## src/rtl/matrix_fetch_if.sv

```systemverilog
// matrix_fetch_if: bundles the job, DDR read-port and matrix-FIFO signals of matrix_fetch_ctrl.
//   slave  - controller side (matrix_fetch_ctrl)
//   master - environment side (job launcher, DDR read port, matrix FIFO)
// Signals:
//   start_i, base_addr_i, num_words_i, abort_i  job launch / cancel
//   busy_o, done_o, overflow_o                  job status
//   req_valid_o, req_addr_o, req_ready_i        DDR read request handshake
//   rsp_valid_i                                 DDR read data returned
//   fifo_push_o, fifo_full_i                    matrix FIFO write side
//   fifo_valid_i, fifo_pop_i                    matrix FIFO consumer side
interface matrix_fetch_if #(
    parameter int unsigned AddrWidth = 32,
    parameter int unsigned LenWidth  = 16
);
    logic                 start_i;
    logic [AddrWidth-1:0] base_addr_i;
    logic [LenWidth-1:0]  num_words_i;
    logic                 abort_i;
    logic                 busy_o;
    logic                 done_o;
    logic                 req_valid_o;
    logic [AddrWidth-1:0] req_addr_o;
    logic                 req_ready_i;
    logic                 rsp_valid_i;
    logic                 fifo_push_o;
    logic                 fifo_full_i;
    logic                 fifo_valid_i;
    logic                 fifo_pop_i;
    logic                 overflow_o;

    modport slave (
        input  start_i, base_addr_i, num_words_i, abort_i, req_ready_i, rsp_valid_i,
               fifo_full_i, fifo_valid_i, fifo_pop_i,
        output busy_o, done_o, req_valid_o, req_addr_o, fifo_push_o, overflow_o
    );

    modport master (
        output start_i, base_addr_i, num_words_i, abort_i, req_ready_i, rsp_valid_i,
               fifo_full_i, fifo_valid_i, fifo_pop_i,
        input  busy_o, done_o, req_valid_o, req_addr_o, fifo_push_o, overflow_o
    );
endinterface

```

## src/rtl/matrix_fetch_ctrl.sv

```systemverilog
// matrix_fetch_ctrl: sequences the DDR word reads that fill the ternary matrix FIFO for one
// matmul pass. Requests are only issued when a FIFO slot is guaranteed for the returning word
// (in-flight + resident words stay below FifoDepth). Consumer cell pops retire words; the job
// completes once every requested word has been fully consumed.
// Ports:
//   clk_i  clock
//   rst_i  asynchronous, active-high reset
//   bus    matrix_fetch_if.slave: job control/status, DDR request/response, FIFO push/pop
module matrix_fetch_ctrl #(
    parameter int unsigned AddrWidth    = 32,
    parameter int unsigned WordBytes    = 64,
    parameter int unsigned CellsPerWord = 256,
    parameter int unsigned FifoDepth    = 8,
    parameter int unsigned MaxOutstand  = 4,
    parameter int unsigned LenWidth     = 16
) (
    input logic           clk_i,
    input logic           rst_i,
    matrix_fetch_if.slave bus
);
    // Outstanding and resident counts share a width: MaxOutstand never exceeds FifoDepth.
    localparam int unsigned CntW  = $clog2(FifoDepth + 1);
    localparam int unsigned CellW = (CellsPerWord > 1) ? $clog2(CellsPerWord) : 1;

    localparam logic [CntW-1:0]  OutLim   = CntW'(MaxOutstand);
    localparam logic [CntW:0]    DepthLim = (CntW + 1)'(FifoDepth);
    localparam logic [CellW-1:0] LastCell = CellW'(CellsPerWord - 1);

    localparam logic [1:0] StIdle  = 2'd0;
    localparam logic [1:0] StFetch = 2'd1;
    localparam logic [1:0] StDrain = 2'd2;

    logic [1:0]           state_q, state_d;
    logic [LenWidth-1:0]  len_q, len_d;
    logic [LenWidth-1:0]  issued_q, issued_d;
    logic [LenWidth-1:0]  popped_q, popped_d;
    logic [CntW-1:0]      out_q, out_d;
    logic [CntW-1:0]      res_q, res_d;
    logic [CellW-1:0]     cell_q, cell_d;
    logic [AddrWidth-1:0] addr_q, addr_d;
    logic                 busy_q, busy_d;
    logic                 done_q, done_d;
    logic                 ovf_q, ovf_d;

    logic          in_fetch;
    logic [CntW:0] credit_used;
    logic          req_valid;
    logic          fire;
    logic          rsp_fetch;
    logic          rsp_drain;
    logic          pop;
    logic          retire;

    assign in_fetch    = (state_q == StFetch);
    assign credit_used = {1'b0, out_q} + {1'b0, res_q};
    // Purely from registered state so req_ready_i never feeds back into req_valid_o.
    assign req_valid   = in_fetch && (issued_q < len_q) && (out_q < OutLim) &&
                         (credit_used < DepthLim);
    assign fire        = req_valid && bus.req_ready_i;
    assign rsp_fetch   = bus.rsp_valid_i && in_fetch;
    // Guard keeps the drain count from wrapping on a spurious response.
    assign rsp_drain   = bus.rsp_valid_i && (state_q == StDrain) && (out_q != '0);
    assign pop         = bus.fifo_pop_i && bus.fifo_valid_i && in_fetch;
    assign retire      = pop && (cell_q == LastCell);

    always_comb begin
        state_d  = state_q;
        len_d    = len_q;
        issued_d = issued_q;
        popped_d = popped_q;
        out_d    = out_q;
        res_d    = res_q;
        cell_d   = cell_q;
        addr_d   = addr_q;
        done_d   = 1'b0;
        ovf_d    = ovf_q || (rsp_fetch && bus.fifo_full_i);

        unique case (state_q)
            StIdle: begin
                if (bus.start_i) begin
                    len_d    = bus.num_words_i;
                    issued_d = '0;
                    popped_d = '0;
                    out_d    = '0;
                    res_d    = '0;
                    cell_d   = '0;
                    addr_d   = bus.base_addr_i;
                    if (bus.num_words_i == '0) begin
                        done_d = 1'b1;
                    end else begin
                        state_d = StFetch;
                    end
                end
            end
            StFetch: begin
                issued_d = issued_q + LenWidth'(fire);
                out_d    = out_q + CntW'(fire) - CntW'(rsp_fetch);
                res_d    = res_q + CntW'(rsp_fetch) - CntW'(retire);
                popped_d = popped_q + LenWidth'(retire);
                if (pop) begin
                    cell_d = retire ? '0 : cell_q + 1'b1;
                end
                if (fire) begin
                    addr_d = addr_q + AddrWidth'(WordBytes);
                end
                // Completion is judged on the post-edge counts and takes priority over abort.
                if ((issued_d == len_q) && (popped_d == len_q)) begin
                    state_d = StIdle;
                    done_d  = 1'b1;
                end else if (bus.abort_i) begin
                    state_d = (out_d == '0) ? StIdle : StDrain;
                end
            end
            StDrain: begin
                out_d = out_q - CntW'(rsp_drain);
                if (out_d == '0) begin
                    state_d = StIdle;
                end
            end
            default: begin
                state_d = StIdle;
            end
        endcase
    end

    assign busy_d = (state_d != StIdle);

    always_ff @(posedge clk_i or posedge rst_i) begin
        if (rst_i) begin
            state_q  <= StIdle;
            len_q    <= '0;
            issued_q <= '0;
            popped_q <= '0;
            out_q    <= '0;
            res_q    <= '0;
            cell_q   <= '0;
            addr_q   <= '0;
            busy_q   <= 1'b0;
            done_q   <= 1'b0;
            ovf_q    <= 1'b0;
        end else begin
            state_q  <= state_d;
            len_q    <= len_d;
            issued_q <= issued_d;
            popped_q <= popped_d;
            out_q    <= out_d;
            res_q    <= res_d;
            cell_q   <= cell_d;
            addr_q   <= addr_d;
            busy_q   <= busy_d;
            done_q   <= done_d;
            ovf_q    <= ovf_d;
        end
    end

    assign bus.busy_o      = busy_q;
    assign bus.done_o      = done_q;
    assign bus.req_valid_o = req_valid;
    assign bus.req_addr_o  = addr_q;
    assign bus.fifo_push_o = rsp_fetch;
    assign bus.overflow_o  = ovf_q;
endmodule

```

## src/flat_wrapper.sv

```systemverilog
// flat-port wrapper written by rule: the top's interface ports become plain ports
module matrix_fetch_ctrl_flat 
#(
    parameter int unsigned AddrWidth    = 32,
    parameter int unsigned WordBytes    = 64,
    parameter int unsigned CellsPerWord = 256,
    parameter int unsigned FifoDepth    = 8,
    parameter int unsigned MaxOutstand  = 4,
    parameter int unsigned LenWidth     = 16
)
  (clk_i, rst_i, bus_start_i, bus_base_addr_i, bus_num_words_i, bus_abort_i, bus_req_ready_i, bus_rsp_valid_i, bus_fifo_full_i, bus_fifo_valid_i, bus_fifo_pop_i, bus_busy_o, bus_done_o, bus_req_valid_o, bus_req_addr_o, bus_fifo_push_o, bus_overflow_o);
  matrix_fetch_if #(.AddrWidth(AddrWidth), .LenWidth(LenWidth)) bus_i ();
  input logic clk_i;
  input logic rst_i;
  input wire logic [$bits(bus_i.start_i)-1:0] bus_start_i;
  input wire logic [$bits(bus_i.base_addr_i)-1:0] bus_base_addr_i;
  input wire logic [$bits(bus_i.num_words_i)-1:0] bus_num_words_i;
  input wire logic [$bits(bus_i.abort_i)-1:0] bus_abort_i;
  input wire logic [$bits(bus_i.req_ready_i)-1:0] bus_req_ready_i;
  input wire logic [$bits(bus_i.rsp_valid_i)-1:0] bus_rsp_valid_i;
  input wire logic [$bits(bus_i.fifo_full_i)-1:0] bus_fifo_full_i;
  input wire logic [$bits(bus_i.fifo_valid_i)-1:0] bus_fifo_valid_i;
  input wire logic [$bits(bus_i.fifo_pop_i)-1:0] bus_fifo_pop_i;
  output wire logic [$bits(bus_i.busy_o)-1:0] bus_busy_o;
  output wire logic [$bits(bus_i.done_o)-1:0] bus_done_o;
  output wire logic [$bits(bus_i.req_valid_o)-1:0] bus_req_valid_o;
  output wire logic [$bits(bus_i.req_addr_o)-1:0] bus_req_addr_o;
  output wire logic [$bits(bus_i.fifo_push_o)-1:0] bus_fifo_push_o;
  output wire logic [$bits(bus_i.overflow_o)-1:0] bus_overflow_o;
  assign bus_i.start_i = bus_start_i;
  assign bus_i.base_addr_i = bus_base_addr_i;
  assign bus_i.num_words_i = bus_num_words_i;
  assign bus_i.abort_i = bus_abort_i;
  assign bus_i.req_ready_i = bus_req_ready_i;
  assign bus_i.rsp_valid_i = bus_rsp_valid_i;
  assign bus_i.fifo_full_i = bus_fifo_full_i;
  assign bus_i.fifo_valid_i = bus_fifo_valid_i;
  assign bus_i.fifo_pop_i = bus_fifo_pop_i;
  assign bus_busy_o = bus_i.busy_o;
  assign bus_done_o = bus_i.done_o;
  assign bus_req_valid_o = bus_i.req_valid_o;
  assign bus_req_addr_o = bus_i.req_addr_o;
  assign bus_fifo_push_o = bus_i.fifo_push_o;
  assign bus_overflow_o = bus_i.overflow_o;
  matrix_fetch_ctrl #(.AddrWidth(AddrWidth), .WordBytes(WordBytes), .CellsPerWord(CellsPerWord), .FifoDepth(FifoDepth), .MaxOutstand(MaxOutstand), .LenWidth(LenWidth)) u_core (.clk_i(clk_i), .rst_i(rst_i), .bus(bus_i));
endmodule
```

## config.mk

```make
export PLATFORM = asap7
export DESIGN_NAME = matrix_fetch_ctrl_flat
export DESIGN_NICKNAME = d
export VERILOG_FILES = /design/src/rtl/matrix_fetch_if.sv /design/src/rtl/matrix_fetch_ctrl.sv /design/src/flat_wrapper.sv
export SDC_FILE = /design/constraint.sdc
export NUM_CORES = 1
export LEC_CHECK = 0
export BUFFER_PORTS_ARGS = -buffer_cell BUFx2_ASAP7_75t_R
export CAP_MARGIN = 20
export CORE_ASPECT_RATIO = 1.5
export CORE_MARGIN = 2
export CORE_UTILIZATION = 54
export CORNER = BC
export CTS_CLUSTER_SIZE = 25
export DETAILED_ROUTE_END_ITERATION = 12
export MAX_ROUTING_LAYER = M5
export PLACE_DENSITY = 0.91
export SYNTH_ARGS = -nofsm -noshare
export SYNTH_HDL_FRONTEND = slang
export SYNTH_SLANG_ARGS = --single-unit
```

## constraint.sdc

```tcl
# times in ps, capacitances in fF
create_clock -name clk_i -period 360 [get_ports clk_i]
set_input_delay 36 -clock clk_i [delete_from_list [all_inputs] [get_ports clk_i]]
set_output_delay 36 -clock clk_i [all_outputs]
set_load 0.5 [all_outputs]
```

---- Yosys cells after proc, flatten, opt, wreduce, memory -nomap -nowiden ----
Cells that the tools add are included.
word-level totals
  flip-flop bits (word level) ............. 101
  input port bits ......................... 57
  word-level logic and storage cells ...... 82
operators by class
  add/sub/neg operators ................... 10
  $lt $le $gt $ge ......................... 3
  equality and inequality tests ........... 8
  multiplexer cells ....................... 24
  reduce and logical (&&, ||, !) cells .... 26
operators by type and width
  operator                 count
  $mux W32                 2
  $pmux W16 S2             2
  $pmux W32 S2             1
  $add A16 B1 Y16          2
  $add A32 B7 Y32 const B  1
  $eq A16 B16 Y1           2
  $mux W8                  3
  $logic_not A16 Y1        1
  $lt A16 B16 Y1           1
  $mux W16                 1
  $pmux W8 S2              1
  $logic_and A1 B1 Y1      12
  $mux W2                  6
  $pmux W4 S3              1
  $sub A4 B1 Y4            3
  $add A4 B1 Y4            2
  $add A8 B1 Y8 const B    1
  $eq A8 B8 Y1 const B     1
  $logic_not A4 Y1         2
  $pmux W4 S2              1
  $ne A2 B2 Y1 const B     3
  $pmux W2 S3              1
  $reduce_and A2 Y1        3
  $reduce_and A3 Y1        2
  other kinds (13)         16

---- Longest topological paths before layout ----
Gate-level depths: netlist of run 1.
  depth after elaboration ................. 13
  depth in mapped cells ................... 16

---- Worst setup path before layout of run 1 ----
No wires, ideal clock.
  path kind ............................... reg-to-reg
  start point ............................. register u_core.addr_q[7], in the netlist u_core.bus.req_addr_o[7]
  end point ............................... register u_core.addr_q[31], in the netlist u_core.bus.req_addr_o[31]
  arrival ................................. 401.0 ps
  path slack .............................. -46.2 ps
  cell stages (with the launch flop) ...... 12
  path buffers ............................ 0
  cells stage by stage .................... DFFASRHQNx1 OR4x2 OR4x2 OR5x1 OR3x2 OR2x6 OR5x1 OR3x2 OR5x1 OR3x1 OA22x2 OA21x2
between the ends
  longest elaborated chain between the ends .. 3
RTL lines
  what                    line                      text
  start, declared         matrix_fetch_ctrl.sv:40   logic [AddrWidth-1:0] addr_q, addr_d;
  start signal, assigned  matrix_fetch_ctrl.sv:149  addr_q <= addr_d;
  $add A32 B7 Y32         matrix_fetch_ctrl.sv:104  addr_d = addr_q + AddrWidth'(WordBytes);
  $mux W32                matrix_fetch_ctrl.sv:103  if (fire) begin
  $pmux W32 S2            matrix_fetch_ctrl.sv:78   unique case (state_q)
Every way passes these cells. The select of a mux whose other input is x is not followed.
A chain may end at the register's enable or synchronous reset.

---- Worst setup path in the final report of run 1 ----
  start point ............................. register u_core.cell_q[2]
  end point ............................... register u_core.done_q, in the netlist u_core.bus.done_o
between the ends
  longest elaborated chain between the ends .. 7
RTL lines
  what                     line                      text
  start, declared          matrix_fetch_ctrl.sv:39   logic [CellW-1:0] cell_q, cell_d;
  start signal, assigned   matrix_fetch_ctrl.sv:148  cell_q <= cell_d;
  $eq A8 B8 Y1             matrix_fetch_ctrl.sv:64   assign retire = pop && (cell_q == LastCell);
  $logic_and A1 B1 Y1      matrix_fetch_ctrl.sv:64
  $add A16 B1 Y16          matrix_fetch_ctrl.sv:99   popped_d = popped_q + LenWidth'(retire);
  $eq A16 B16 Y1           matrix_fetch_ctrl.sv:107  if ((issued_d == len_q) && (popped_d == len_q)) begin
  $logic_and A1 B1 Y1      matrix_fetch_ctrl.sv:107
  $mux W1                  matrix_fetch_ctrl.sv:107
  $pmux W1 S2              matrix_fetch_ctrl.sv:78
  named net u_core.done_d  matrix_fetch_ctrl.sv:42   logic done_q, done_d;
  end signal, assigned     matrix_fetch_ctrl.sv:151  done_q <= done_d;
  end, declared            matrix_fetch_ctrl.sv:42
The timed path passes the listed nets, and every way through them passes these cells.

==> reports/results.txt, run 1 <==
The first global-routing pass estimated 3910 um of wire. The kind of start point of the critical path was a flop. The run gives 0 as the count of nets left with antenna violations after detail routing.

After detailed routing, the average wire length per cell comes to 2.18 um. Counting I/O delays and the setup requirement, the final critical path takes 374 ps. The worst setup path is captured at a flop.

The final estimated routing congestion in global placement is 0.652. The startpoint identified for the worst register-to-register timing path is u_core.cell_q[2]. After synthesis, the cell types taking the most area are DFFASRHQNx1 (37%), AO21x1 (6.7%), OA21x2 (6.5%). The critical path data arrival time was 410 ps. The register bit total from synthesis works out to 101. Summed over all nets, wire length on M4 after detailed routing comes to 271 um.

At the pin with the least slew margin, the transition time is 157 ps. The tree is rooted in a BUFx4. The portion of synthesized cell area occupied by the leading cell type was 37.5%; the number of buffers on the longest clock path was 2.

Counting every instance in the synthesized netlist gives 759. Number of global-route vias before repair: 7806. The logs give 61 for the number of cell rows and 12.5% for the all-layer global routing usage. Once detailed placement completed, the half-perimeter wirelength came to 1840 um. The initial utilization of the core area, before any placement, comes to 55.5%.

In this run the cell area measured after placement is 121 sq um. The power per cell area works out to 18700 nW/um^2. During I/O placement, the number of pins put on the boundary was 94. Prior to clock tree synthesis, the placed netlist has a worst setup slack of -7.31 ps. The post-route netlist has 39.3% of its cells at a drive strength greater than 1.

The aggregate routed wire length is 2510 um, and the die extent in x is 15.2 um. After detailed routing, the number of remaining DRC violations is 0. The worst pin sits at a relative slew slack of 51.1%.

Across the routed clock network, the largest skew measured is 4.76 ps. The worst setup margin is -14.0 ps, and the post-synthesis async set-or-reset flop share is 100%. After synthesis, the netlist uses 40 different library cells.

The tools report the total count of hold-check failures in the final report as 0. Setup repair after global routing could not meet its margin everywhere. Input and output buffers added on the ports amount to 93.

The worst-case IR drop observed on VDD is 8.41 mV. Entering global routing, the biggest net connects 66 pins. After routing the design area is 125 sq um.

Summed over all cells, the static leakage comes to 69.6 nW. After clock tree synthesis, the clock-pin slew on the worst setup and hold paths is 22 ps. The number of design-rule violations left by the first detailed-router iteration is 260.

The wire length on M3 is 1390 um. The chip height came out at 20.9 um. The area growth from synthesis to layout is 22.0%. The detailed router put a total of 716 um of wire on M2. The run gives 0 as the leftover overflow at the end of global routing. The average footprint of a synthesized cell works out to 0.135 sq um.

TritonCTS built the clock tree. The most used flip-flop cell after synthesis is DFFASRHQNx1. The synthesis warning total was 1.

CTS saw 101 sinks. The detailed-router iteration count before antenna repair is 4. The critical-path maximum fanout is 4. The number of clock buffers added by TritonCTS is 9.

The final reports fail on setup timing. The worst hold path belongs to the class primary input to asynchronous set/reset pin. The class of the most critical setup path is flop to flop. The design draws 2.34 mW. The floorplan step defined a die boundary enclosing 318 sq um.

The clock latency reported for the late side of the worst-skew pair is 52 ps, and the number of H-tree levels is 3. The logs give 0 for the final-report max-slew violation count and 184 sq um for the area of the core region. The run finished, with violations left. Using the TritonRoute via totals, the vias-per-cell ratio works out to 7.29.

The tools report the max capacitance violation total as 0. In this run the worst setup path begins at u_core.cell_q[2]. The tools report the count of final setup violators as 4.

After layout, the worst path uses 104% of the clock period. For this run, the top clock speed supported by timing is 2670 MHz. The tools report the synthesized cell area as 102 sq um. The net count of the finished layout is 1082. 0 antenna diodes ended up in the layout. At the worst endpoint, the required time is 396 ps. The sequential element share of the synthesized area was 37.5%. The largest total area in the synthesized netlist belongs to DFFASRHQNx1.

The count of vias placed by the detailed router was 8385.
-- layer usage --
metal,GRT usage (%),share of wire [%],vias up
M7,-,0,-
M6,-,0,0
M5,3.43,5.3,0
M4,2.10,11,112
M3,22.2,55,663
M2,18.3,29,4539
M1,-,-,3071
-- final timing paths --
check / end / slack, ps / cells past startpoint
min in group clk_i: u_core.bus.req_addr_o[25] / 5 / 4
worst max register to register: u_core.bus.done_o / -14 / 12
max in group asynchronous: u_core.bus.req_addr_o[2] / 237 / 3
worst max-delay path: u_core.bus.done_o / -14 / 12
worst min-delay path: u_core.bus.req_addr_o[24] / 0.9 / 2
worst min register to register: u_core.popped_q[10] / 45 / 1
-- where the power goes --
group	internal (mW)	total (mW)	switching, mW
sequential	0.536	0.674	0.137
combinational	0.724	1.40	0.678
clock	0.103	0.259	0.157
-- synthesized netlist by cell type (15+ instances only) --
master       number
AND2x2           23
OR3x1            35
NAND2x1          46
OA21x2           65
OR2x2            21
AO21x1           78
INVx1            87
BUFx2            41
AND3x1           28
NOR2x1           21
XNOR2x2          37
OAI21x1          35
OR4x1            22
DFFASRHQNx1     101
OR5x1            15
-- timing repair --
item                                    CTS  global route
endpoints found under the setup margin    5             7
endpoints found under the hold margin    20             0
pin swaps                                 4             3
setup buffers                             2             4
resized for setup                         0             0
hold buffers                             20             0
-- flip-flops by register name, indices dropped and copies added, names as in the netlist --
register / cells
u_core.popped_q: 16
u_core.bus.overflow_o: 1
u_core.issued_q: 16
u_core.res_q: 4
u_core.bus.busy_o: 1
u_core.cell_q: 8
u_core.bus.req_addr_o: 32
u_core.state_q: 2
u_core.out_q: 4
u_core.bus.done_o: 1
u_core.len_q: 16
-- per-stage QoR --
stage,setup TNS [ps],utilization [%],instances,hold WS [ps]
finish,-46.9,67.8,1150,0.871
global route,-71.1,67.8,1150,2.94
CTS,-18.4,67.6,1146,3.68
detailed placement,-15.3,65.6,1108,43.9
global placement,-5.60,65.6,1108,43.5
floorplan,-95.6,-,859,38.9
-- cell usage in the layout, fill, tap and decap left out, types with 5 or more instances in the layout --
cell / count
AO32x1: 9
AOI21x1: 7
AND3x1: 28
BUFx3: 80
AO22x1: 6
OAI21x1: 35
BUFx4: 9
AOI22x1: 14
DFFASRHQNx1: 101
OAI22x1: 7
OA22x2: 5
XNOR2x2: 37
NOR2x1: 20
OR4x1: 22
OR3x1: 34
AO221x1: 6
AND2x2: 23
OR3x2: 9
TIEHIx1: 101
OR5x1: 15
INVx1: 85
OA21x2: 65
OR2x2: 21
NAND2x1: 45
XOR2x2: 13
BUFx2: 113
AO21x1: 78
AND4x1: 5
-- logic make-up after synthesis --
kind of cell | synth area share (%)
simple gates | 21.3
xor+xnor | 7.84
fa+ha+maj | 0.528
compound gates | 26.1
buf+inv | 6.79
flops | 37.5
other cells | 0.0428
-- worst max-delay path, cell delays in order, from the launching register on --
cell	delay, ps
DFFASRHQNx1	46
OR3x1	25
OR5x1	40
BUFx3	19
OR4x1	29
OR3x1	22
AND2x2	14
OR5x1	31
OR5x1	30
OR4x1	27
OR5x1	27
OR4x1	34
OAI22x1	14
-- layout make-up --
class	count	area, sq um
Inverter	87	3.83
Clock inverter	5	0.700
Fill cell	892	59.4
Tap cell	122	3.56
Sequential cell	101	38.3
Tie cell	101	4.42
Multi-Input combinational cell	528	57.1
Timing Repair Buffer	195	15.5
Clock buffer	11	1.33
Power figures use the tool's default switching activity.
==> inputs of run 2 (changes only) <==
--- a/config.mk
+++ b/config.mk
@@ -5,6 +5,7 @@
 export SDC_FILE = /design/constraint.sdc
 export NUM_CORES = 1
 export LEC_CHECK = 0
+export ABC_CLOCK_PERIOD_IN_PS = 305
 export BUFFER_PORTS_ARGS = -buffer_cell BUFx2_ASAP7_75t_R
 export CAP_MARGIN = 20
 export CORE_ASPECT_RATIO = 1.5
@@ -14,7 +15,7 @@
 export CTS_CLUSTER_SIZE = 25
 export DETAILED_ROUTE_END_ITERATION = 12
 export MAX_ROUTING_LAYER = M5
-export PLACE_DENSITY = 0.91
+export PLACE_DENSITY = 0.79
 export SYNTH_ARGS = -nofsm -noshare
 export SYNTH_HDL_FRONTEND = slang
 export SYNTH_SLANG_ARGS = --single-unit
==> constraint.sdc (replaced) <==
# times in ps, capacitances in fF
create_clock -name clk_i -period 305 [get_ports clk_i]
set_input_delay 30.5 -clock clk_i [delete_from_list [all_inputs] [get_ports clk_i]]
set_output_delay 30.5 -clock clk_i [all_outputs]
set_load 0.5 [all_outputs]
==> reports/results.txt, run 2 (synthesis results as in run 1) <==
The run finished, with violations left. The final reports fail on setup timing. The logs give 1198 (+8.1%) for the number of placed cells counting well taps and 8165 (+4.6%) for the number of global-route vias before repair. The final-report max-slew violation count was 0 (unchanged). Among the stages of the critical path, the cell type that occurs most often is OR5x1. The total count of hold-check failures in the final report was 0 (unchanged).

Among cell families on the critical path, the largest total delay comes from simple AND/OR/NAND/NOR gates. Final critical delay including setup and external delays: 367 ps (-7.19 ps). The worst setup path is launched from a flop.

The final estimated routing congestion in global placement came out at 0.621 (-4.7%). Leaving out fill and tap cells, the most frequent cell in the layout is BUFx3. The critical path is of the flop to flop type. The buffering stage count on the worst path with inverters included was 1 (unchanged); the critical path data arrival time was 403 ps (-7 ps). The all-layer global routing usage is 12.9% (+0.41 points), and the post-detailed-route via-to-cell ratio is 6.95 (-4.7%). The count of vias placed by the detailed router was 8732 (+4.1%).

STA classifies the critical path endpoint as a flop. The final period utilization is 120% (+16 points), and the worst setup margin is -61.8 ps (-47.8 ps). For the count of final setup violators, the log shows 13 (+9).

The die extent in x was 15.2 um (unchanged). The slowest stage of the critical path is the DFFASRHQNx1 cell. The tools report the overall die area as 318 sq um (unchanged). Number of cells on the worst reg-to-reg path: 12 (unchanged). In this run the critical register-to-register path is captured at u_core.bus.done_o. The number of buffers on the longest clock path is 2 (unchanged). The highest cell delay on the worst timing path was 45 ps (about the same); the flip-flop count of the largest register after layout was 32 (unchanged). The pin count of the biggest net entering global routing was 43 (-35%); the clock-pin transition on the worst setup and hold timing paths was 21 ps (about the same). The cell area after layout is 134 sq um (+7.4%). The most critical setup path has its startpoint at u_core.cell_q[0].

The number of cell rows is 61 (unchanged), and the area of the core region is 184 sq um (unchanged). For the count of nets left with antenna violations after detail routing, the log shows 0 (unchanged). The detailed-router iteration count before antenna repair was 4 (unchanged); the number of design-rule violations left by the first detailed-router iteration was 188 (-28%). The logs give 0 (unchanged) for the leftover overflow at the end of global routing and 2730 MHz (+2.0%) for the maximum frequency from static timing analysis.

Final non-filler cell total: 1257 (+9.3%). The worst setup slack after placement is -58.9 ps (-51.6 ps). Number of nets at the end of the flow: 1190 (+10%). The layout cell share with drive strength beyond 1 is 45.0% (+5.7 points). The run gives 341 ps (-55 ps) as the required time reported for the critical path endpoint. For the number of H-tree levels, the log shows 3 (unchanged). The tools report the maximum vdd ir drop as 9.00 mV (+7.1%).

The clock latency reported for the late side of the worst-skew pair is 52 ps (about the same). TritonCTS built the clock tree. The routed wirelength normalized by instance count was 2.07 um (-5.1%). The CTS buffer count is 9 (unchanged).

The top cell types in the final layout, fill and taps aside, are BUFx3 (167), BUFx2 (127), DFFASRHQNx1 (101), TIEHIx1 (101), INVx1 (85). The cell area after placement was 129 sq um (+6.8%); the max capacitance violation total was 0 (unchanged). The aggregate routed wire length came out at 2600 um (+3.7%).

Sink count of the clock tree: 101 (unchanged). For the worst max-slew margin expressed relative to the limit, the log shows 47.7% (-3.4 points). The logs give -465 ps (-419 ps) for the final total negative setup slack and -62 ps (-48 ps) for the flop-to-flop setup slack.

Setup repair after global routing could not meet its margin everywhere. The worst flop-to-flop path startpoint was u_core.cell_q[0]. Static leakage: 80.9 nW (+16%). The HPWL after detailed placement was 1970 um (+6.9%); the power per cell area was 21800 nW/um^2 (+16%). Traced cell by cell, the critical path runs through OR3x1 -> OR5x1 -> BUFx3 -> OR4x1 -> OR3x1 -> AND2x2 -> OR5x1 -> OR5x1 -> OR4x1 -> OR5x1 -> OR4x1 -> OAI22x1. DRC violation count after routing: 0 (unchanged).

The tools report the final antenna diode count as 0 (unchanged). The I/O pin count came out at 94 (unchanged). The relative area change from synthesis to final layout is 31.1%, and the number of port buffers is 93 (unchanged).

The final setup skew was 4.51 ps (-0.251 ps). The chip height works out to 20.9 um (unchanged). The critical-path maximum fanout came out at 4 (unchanged). The cell at the root of the clock tree is BUFx4. The wire length of the first global-routing pass is 4030 um (+3.3%).

For the effective utilization at floorplan, the log shows 55.5% (unchanged). The tightest min-delay check is of the primary input to asynchronous set/reset pin type. The transition time of the tightest slew-check pin is 167 ps (+10.8 ps).
run 2: changes by cell type in the layout (fill, tap and decap cells not counted), sizes merged:
cell | before | now
BUF | 206 | 315
CKINVDC | 1 | 0
INV | 91 | 90
run 2: cell type report:
class	instances	area (sq um)
Tie cell	101	4.42
Inverter	87	3.83
Fill cell	955	50.1
Multi-Input combinational cell	528	57.1
Timing Repair Buffer	303	25.3
Tap cell	122	3.56
Clock inverter	3	0.248
Sequential cell	101	38.3
Clock buffer	12	1.34
run 2: how the worst max path moves through the flow:
stage                                end  slack, ps  depth (start not counted)
2_1_floorplan  u_core.bus.req_addr_o[31]        -85                         11
3_3_place_gp           u_core.bus.done_o        -56                         12
3_5_place_dp           u_core.bus.done_o        -59                         12
4_1_cts                u_core.bus.done_o        -60                         12
5_1_grt                u_core.bus.done_o        -66                         12
6_report               u_core.bus.done_o        -62                         12
run 2: report_power, final:
part	switching, mW	leakage (nW)	total, mW	internal, mW
combinational	0.865	68.4	1.86	0.999
clock	0.171	1.21	0.282	0.111
sequential	0.137	11.3	0.770	0.633
run 2: stage by stage:
step / util (%) / total power, mW / hold slack, ps
finish: 72.8 / 2.92 / 0.525
global route: 72.8 / 3.01 / 0.808
CTS: 72.4 / 2.90 / 0.140
detailed placement: 70.0 / 2.61 / 43.7
global placement: 70.0 / 2.59 / 43.7
floorplan: - / 2.08 / 33.4
run 2: routing by layer:
layer / wire (um) / track usage, % / share of wire [%] / vias up
M5: 114 / 3.31 / 4.4 / 0
M7: 0 / - / 0 / -
M1: - / - / - / 3286
M6: 0 / - / 0 / 0
M3: 1430 / 22.6 / 55 / 561
M4: 247 / 2.58 / 9.5 / 92
M2: 810 / 19.2 / 31 / 4793
run 2: repair_timing:
| item | in CTS | in global routing |
|---|---|---|
| hold endpoints to repair | 28 | 6 |
| setup buffers | 7 | 4 |
| gates cloned | 0 | 0 |
| setup endpoints to repair | 12 | 13 |
| hold buffers | 27 | 6 |
| pin swaps | 21 | 9 |
| resized for setup | 4 | 0 |
==> inputs of run 3 (changes only) <==
--- a/config.mk
+++ b/config.mk
@@ -8,14 +8,16 @@
 export ABC_CLOCK_PERIOD_IN_PS = 305
 export BUFFER_PORTS_ARGS = -buffer_cell BUFx2_ASAP7_75t_R
 export CAP_MARGIN = 20
+export CELL_PAD_IN_SITES_DETAIL_PLACEMENT = 1
+export CELL_PAD_IN_SITES_GLOBAL_PLACEMENT = 1
 export CORE_ASPECT_RATIO = 1.5
 export CORE_MARGIN = 2
-export CORE_UTILIZATION = 54
+export CORE_UTILIZATION = 43
 export CORNER = BC
 export CTS_CLUSTER_SIZE = 25
 export DETAILED_ROUTE_END_ITERATION = 12
 export MAX_ROUTING_LAYER = M5
-export PLACE_DENSITY = 0.79
+export PLACE_DENSITY_LB_ADDON = 0.1
 export SYNTH_ARGS = -nofsm -noshare
 export SYNTH_HDL_FRONTEND = slang
 export SYNTH_SLANG_ARGS = --single-unit
==> reports/results.txt, run 3 (synthesis results as in run 1) <==
The flow ran to the end, but the final reports show violations. The final reports fail on setup timing. The power per cell area is 21600 nW/um^2 (-0.63%). STA classifies the critical path endpoint as a flop. For the share of power burned in the clock network, the log shows 10.0% (+0.3 points). The number of H-tree levels was 3 (unchanged). Static leakage: 82.8 nW (+2.3%). The run gives 1290 (+2.6%) as the final non-filler cell total. The kind of start point of the critical path was a flop. Clock latency reported for the late side of the worst-skew pair: 53 ps (about the same). The run gives 101 (unchanged) as the sink count of the clock tree.

The I/O pin count came out at 94 (unchanged). The worst max-slew margin expressed relative to the limit was 54.3% (+6.6 points); the number of buffers on the longest clock path was 2 (unchanged). Relative to the synthesized area, the layout overhead comes to 33.4%.

The run gives 2770 MHz (+1.5%) as the maximum frequency from static timing analysis. The sum of M4 wire segment lengths after detailed routing is 216 um (-13%), and the final critical delay including setup and external delays is 361 ps (-5.50 ps). Walking the worst path, the cells encountered are OR3x1 -> OR5x1 -> OR5x2 -> BUFx3 -> OR3x1 -> XNOR2x2 -> OR5x1 -> OA21x2 -> OA21x2 -> AO211x2 -> OR4x2 -> OAI22x1. The buffering stage count on the worst path with inverters included was 1 (unchanged). The tools report the count of final setup violators as 13 (unchanged).

The final total negative setup slack is -447 ps (+18.8 ps). The effective utilization at floorplan is 43.8% (-12 points), and the post-detailed-route via-to-cell ratio is 6.77 (-2.5%). Slowest cell on the critical path: OR5x2. The layout cell share with drive strength beyond 1 works out to 46.1% (+1.1 points).

The endpoint identified for the worst register-to-register timing path is u_core.bus.done_o. The cell sitting at the root of the clock tree is a BUFx4. The aggregate routed wire length is 3030 um (+17%), and the smallest hold slack is 2.45 ps (+1.93 ps).

The routed wirelength normalized by instance count came out at 2.35 um (+14%). The final-report max-slew violation count is 0 (unchanged). The critical path data arrival time is 402 ps (about the same), and the chip height is 22.9 um (+9.8%). Number of nets at the end of the flow: 1206 (+1.3%). Critical-path maximum fanout: 5 (+1). The clock-pin transition on the worst setup and hold timing paths works out to 24 ps (+2 ps). Number of design-rule violations left by the first detailed-router iteration: 238 (+27%). The wire length of the first global-routing pass was 4640 um (+15%). Die extent in x: 16.6 um (+8.9%). Area of the core region: 233 sq um (+27%). The highest cell delay on the worst timing path is 51 ps (+6 ps), and the number of global-route vias before repair is 8736 (+7.0%). The pin count of the biggest net entering global routing was 44 (+2.3%); the part of the total power dissipated in sequential elements was 26.0% (-0.4 points). The library cells used most frequently in the layout, excluding fill and tap cells, are BUFx3 (178), BUFx2 (132), DFFASRHQNx1 (101), TIEHIx1 (101), INVx1 (85). The run gives 1220 (+1.8%) as the number of placed cells counting well taps. The post-route M2 wirelength is 1020 um (+26%), and the total count of hold-check failures in the final report is 0 (unchanged). The wire length on M3 is 1730 um (+21%), and the switching power of the nets is 1.21 mW (+3.4%). The logs give 0.712 (+15%) for the final estimated routing congestion in global placement and 69 (+13%) for the number of cell rows.

For the worst setup margin, the log shows -56.3 ps (+5.50 ps). The count of nets left with antenna violations after detail routing is 0 (unchanged), and the maximum vdd ir drop is 5.33 mV (-41%). The transition time of the tightest slew-check pin works out to 146 ps (-21.1 ps).

Class of the most critical setup path: flop to flop. The max capacitance violation total came out at 0 (unchanged). Most common cell after layout, fill and taps aside: BUFx3. The switching power share of the total works out to 41.2% (+0.92 points). The cell family contributing the most delay on the critical path is simple AND/OR/NAND/NOR gates. The run gives 380 sq um (+20%) as the overall die area. The final setup skew came out at 4.46 ps (-0.0515 ps).

Setup repair after global routing could not meet its margin everywhere. The min-delay analysis places its worst path in the category primary input to flop. The leftover overflow at the end of global routing is 0 (unchanged). TritonCTS built the clock tree. The startpoint identified for the worst register-to-register timing path is u_core.cell_q[2].

The flip-flop count of the largest register after layout came out at 32 (unchanged). All-layer global routing usage: 12.4% (-0.54 points). Tracing the worst setup path back leads to its startpoint at u_core.cell_q[2]. The count of vias placed by the detailed router was 8738 (+0.069%); the flop-to-flop setup slack was -56 ps (+5 ps). Following the worst setup path forward leads to its endpoint at u_core.bus.done_o. Final period utilization: 118% (-1.8 points). For the final antenna diode count, the log shows 0 (unchanged). The DRC violation count after routing is 0 (unchanged).

The number of cells on the worst reg-to-reg path was 12 (unchanged); the final total power was 2.95 mW (+1.1%). The tools report the detailed-router iteration count before antenna repair as 4 (unchanged). The CTS buffer count was 9 (unchanged).

The combinational cell fraction of total power is 64.0% (about the same). The number of port buffers was 93 (unchanged); the required time reported for the critical path endpoint was 346 ps (+4 ps). The top layer used by detailed routing is M5. The internal power component is 1.73 mW (-0.44%).

The number of logic stages on the critical path including buffering works out to 12 (unchanged). The HPWL after detailed placement came out at 2360 um (+19%).
run 3: worst min-delay path by stage:
stage	slack, ps	from	endpoint	cells past startpoint
5_1_grt	0.2	bus_num_words_i[0]	u_core.len_q[0]	3
6_report	2	bus_base_addr_i[17]	u_core.bus.req_addr_o[17]	4
2_1_floorplan	33	bus_fifo_full_i	u_core.bus.overflow_o	1
4_1_cts	0.005	bus_num_words_i[14]	u_core.len_q[14]	3
3_3_place_gp	45	u_core.bus.req_addr_o[23]	u_core.bus.req_addr_o[23]	1
3_5_place_dp	44	u_core.bus.req_addr_o[23]	u_core.bus.req_addr_o[23]	1
run 3: through the flow:
step / area, sq um / setup slack (ps) / utilization, %
2_1_floorplan: 107 / -84.8 / -
3_3_place_gp: 130 / -57.8 / 55.7
3_5_place_dp: 130 / -60.9 / 55.7
4_1_cts: 135 / -58.5 / 58.0
5_1_grt: 136 / -61.7 / 58.4
6_report: 136 / -56.3 / 58.4
run 3: layout make-up:
| class | instances | area (sq um) |
|---|---|---|
| repair buffers | 318 | 26.4 |
| tie cells | 101 | 4.42 |
| clock buffers | 11 | 1.17 |
| flip-flops and latches | 101 | 38.3 |
| well taps | 138 | 4.02 |
| fillers | 1809 | 97.0 |
| inverters | 87 | 3.83 |
| clock inverters | 5 | 0.919 |
| multi-input cells | 529 | 57.3 |
run 3: power groups by stage:
stage               Clock [mW]  Combinational, mW  Sequential, mW
detailed placement           0               1.85           0.782
floorplan                    0               1.27           0.812
finish                   0.294               1.89           0.767
global placement             0               1.82           0.777
global route             0.308               1.96           0.778
CTS                      0.295               1.87           0.768
run 3: metal layers:
layer,global-route usage [%],up-vias
M7,-,-
M6,-,0
M5,2.09,0
M4,2.35,57
M3,22.8,398
M2,18.1,4963
M1,-,3320
run 3: worst register-to-register path, delay by kind of cell (launching register included):
family,cells,stage delay (ps)
XOR/XNOR,1,21
AO/OA/AOI/OAI,4,57
buffers and inverters,1,23
AND/OR/NAND/NOR,6,202
flip-flops,1,46
run 3: repair_timing:
action / CTS / global route
setup buffers: 10 / 5
setup endpoints to repair: 14 / 18
hold buffers: 33 / 5
cloned: 0 / 1
gates resized for setup: 6 / 2
endpoints found under the hold margin: 33 / 5
pin swaps: 19 / 13
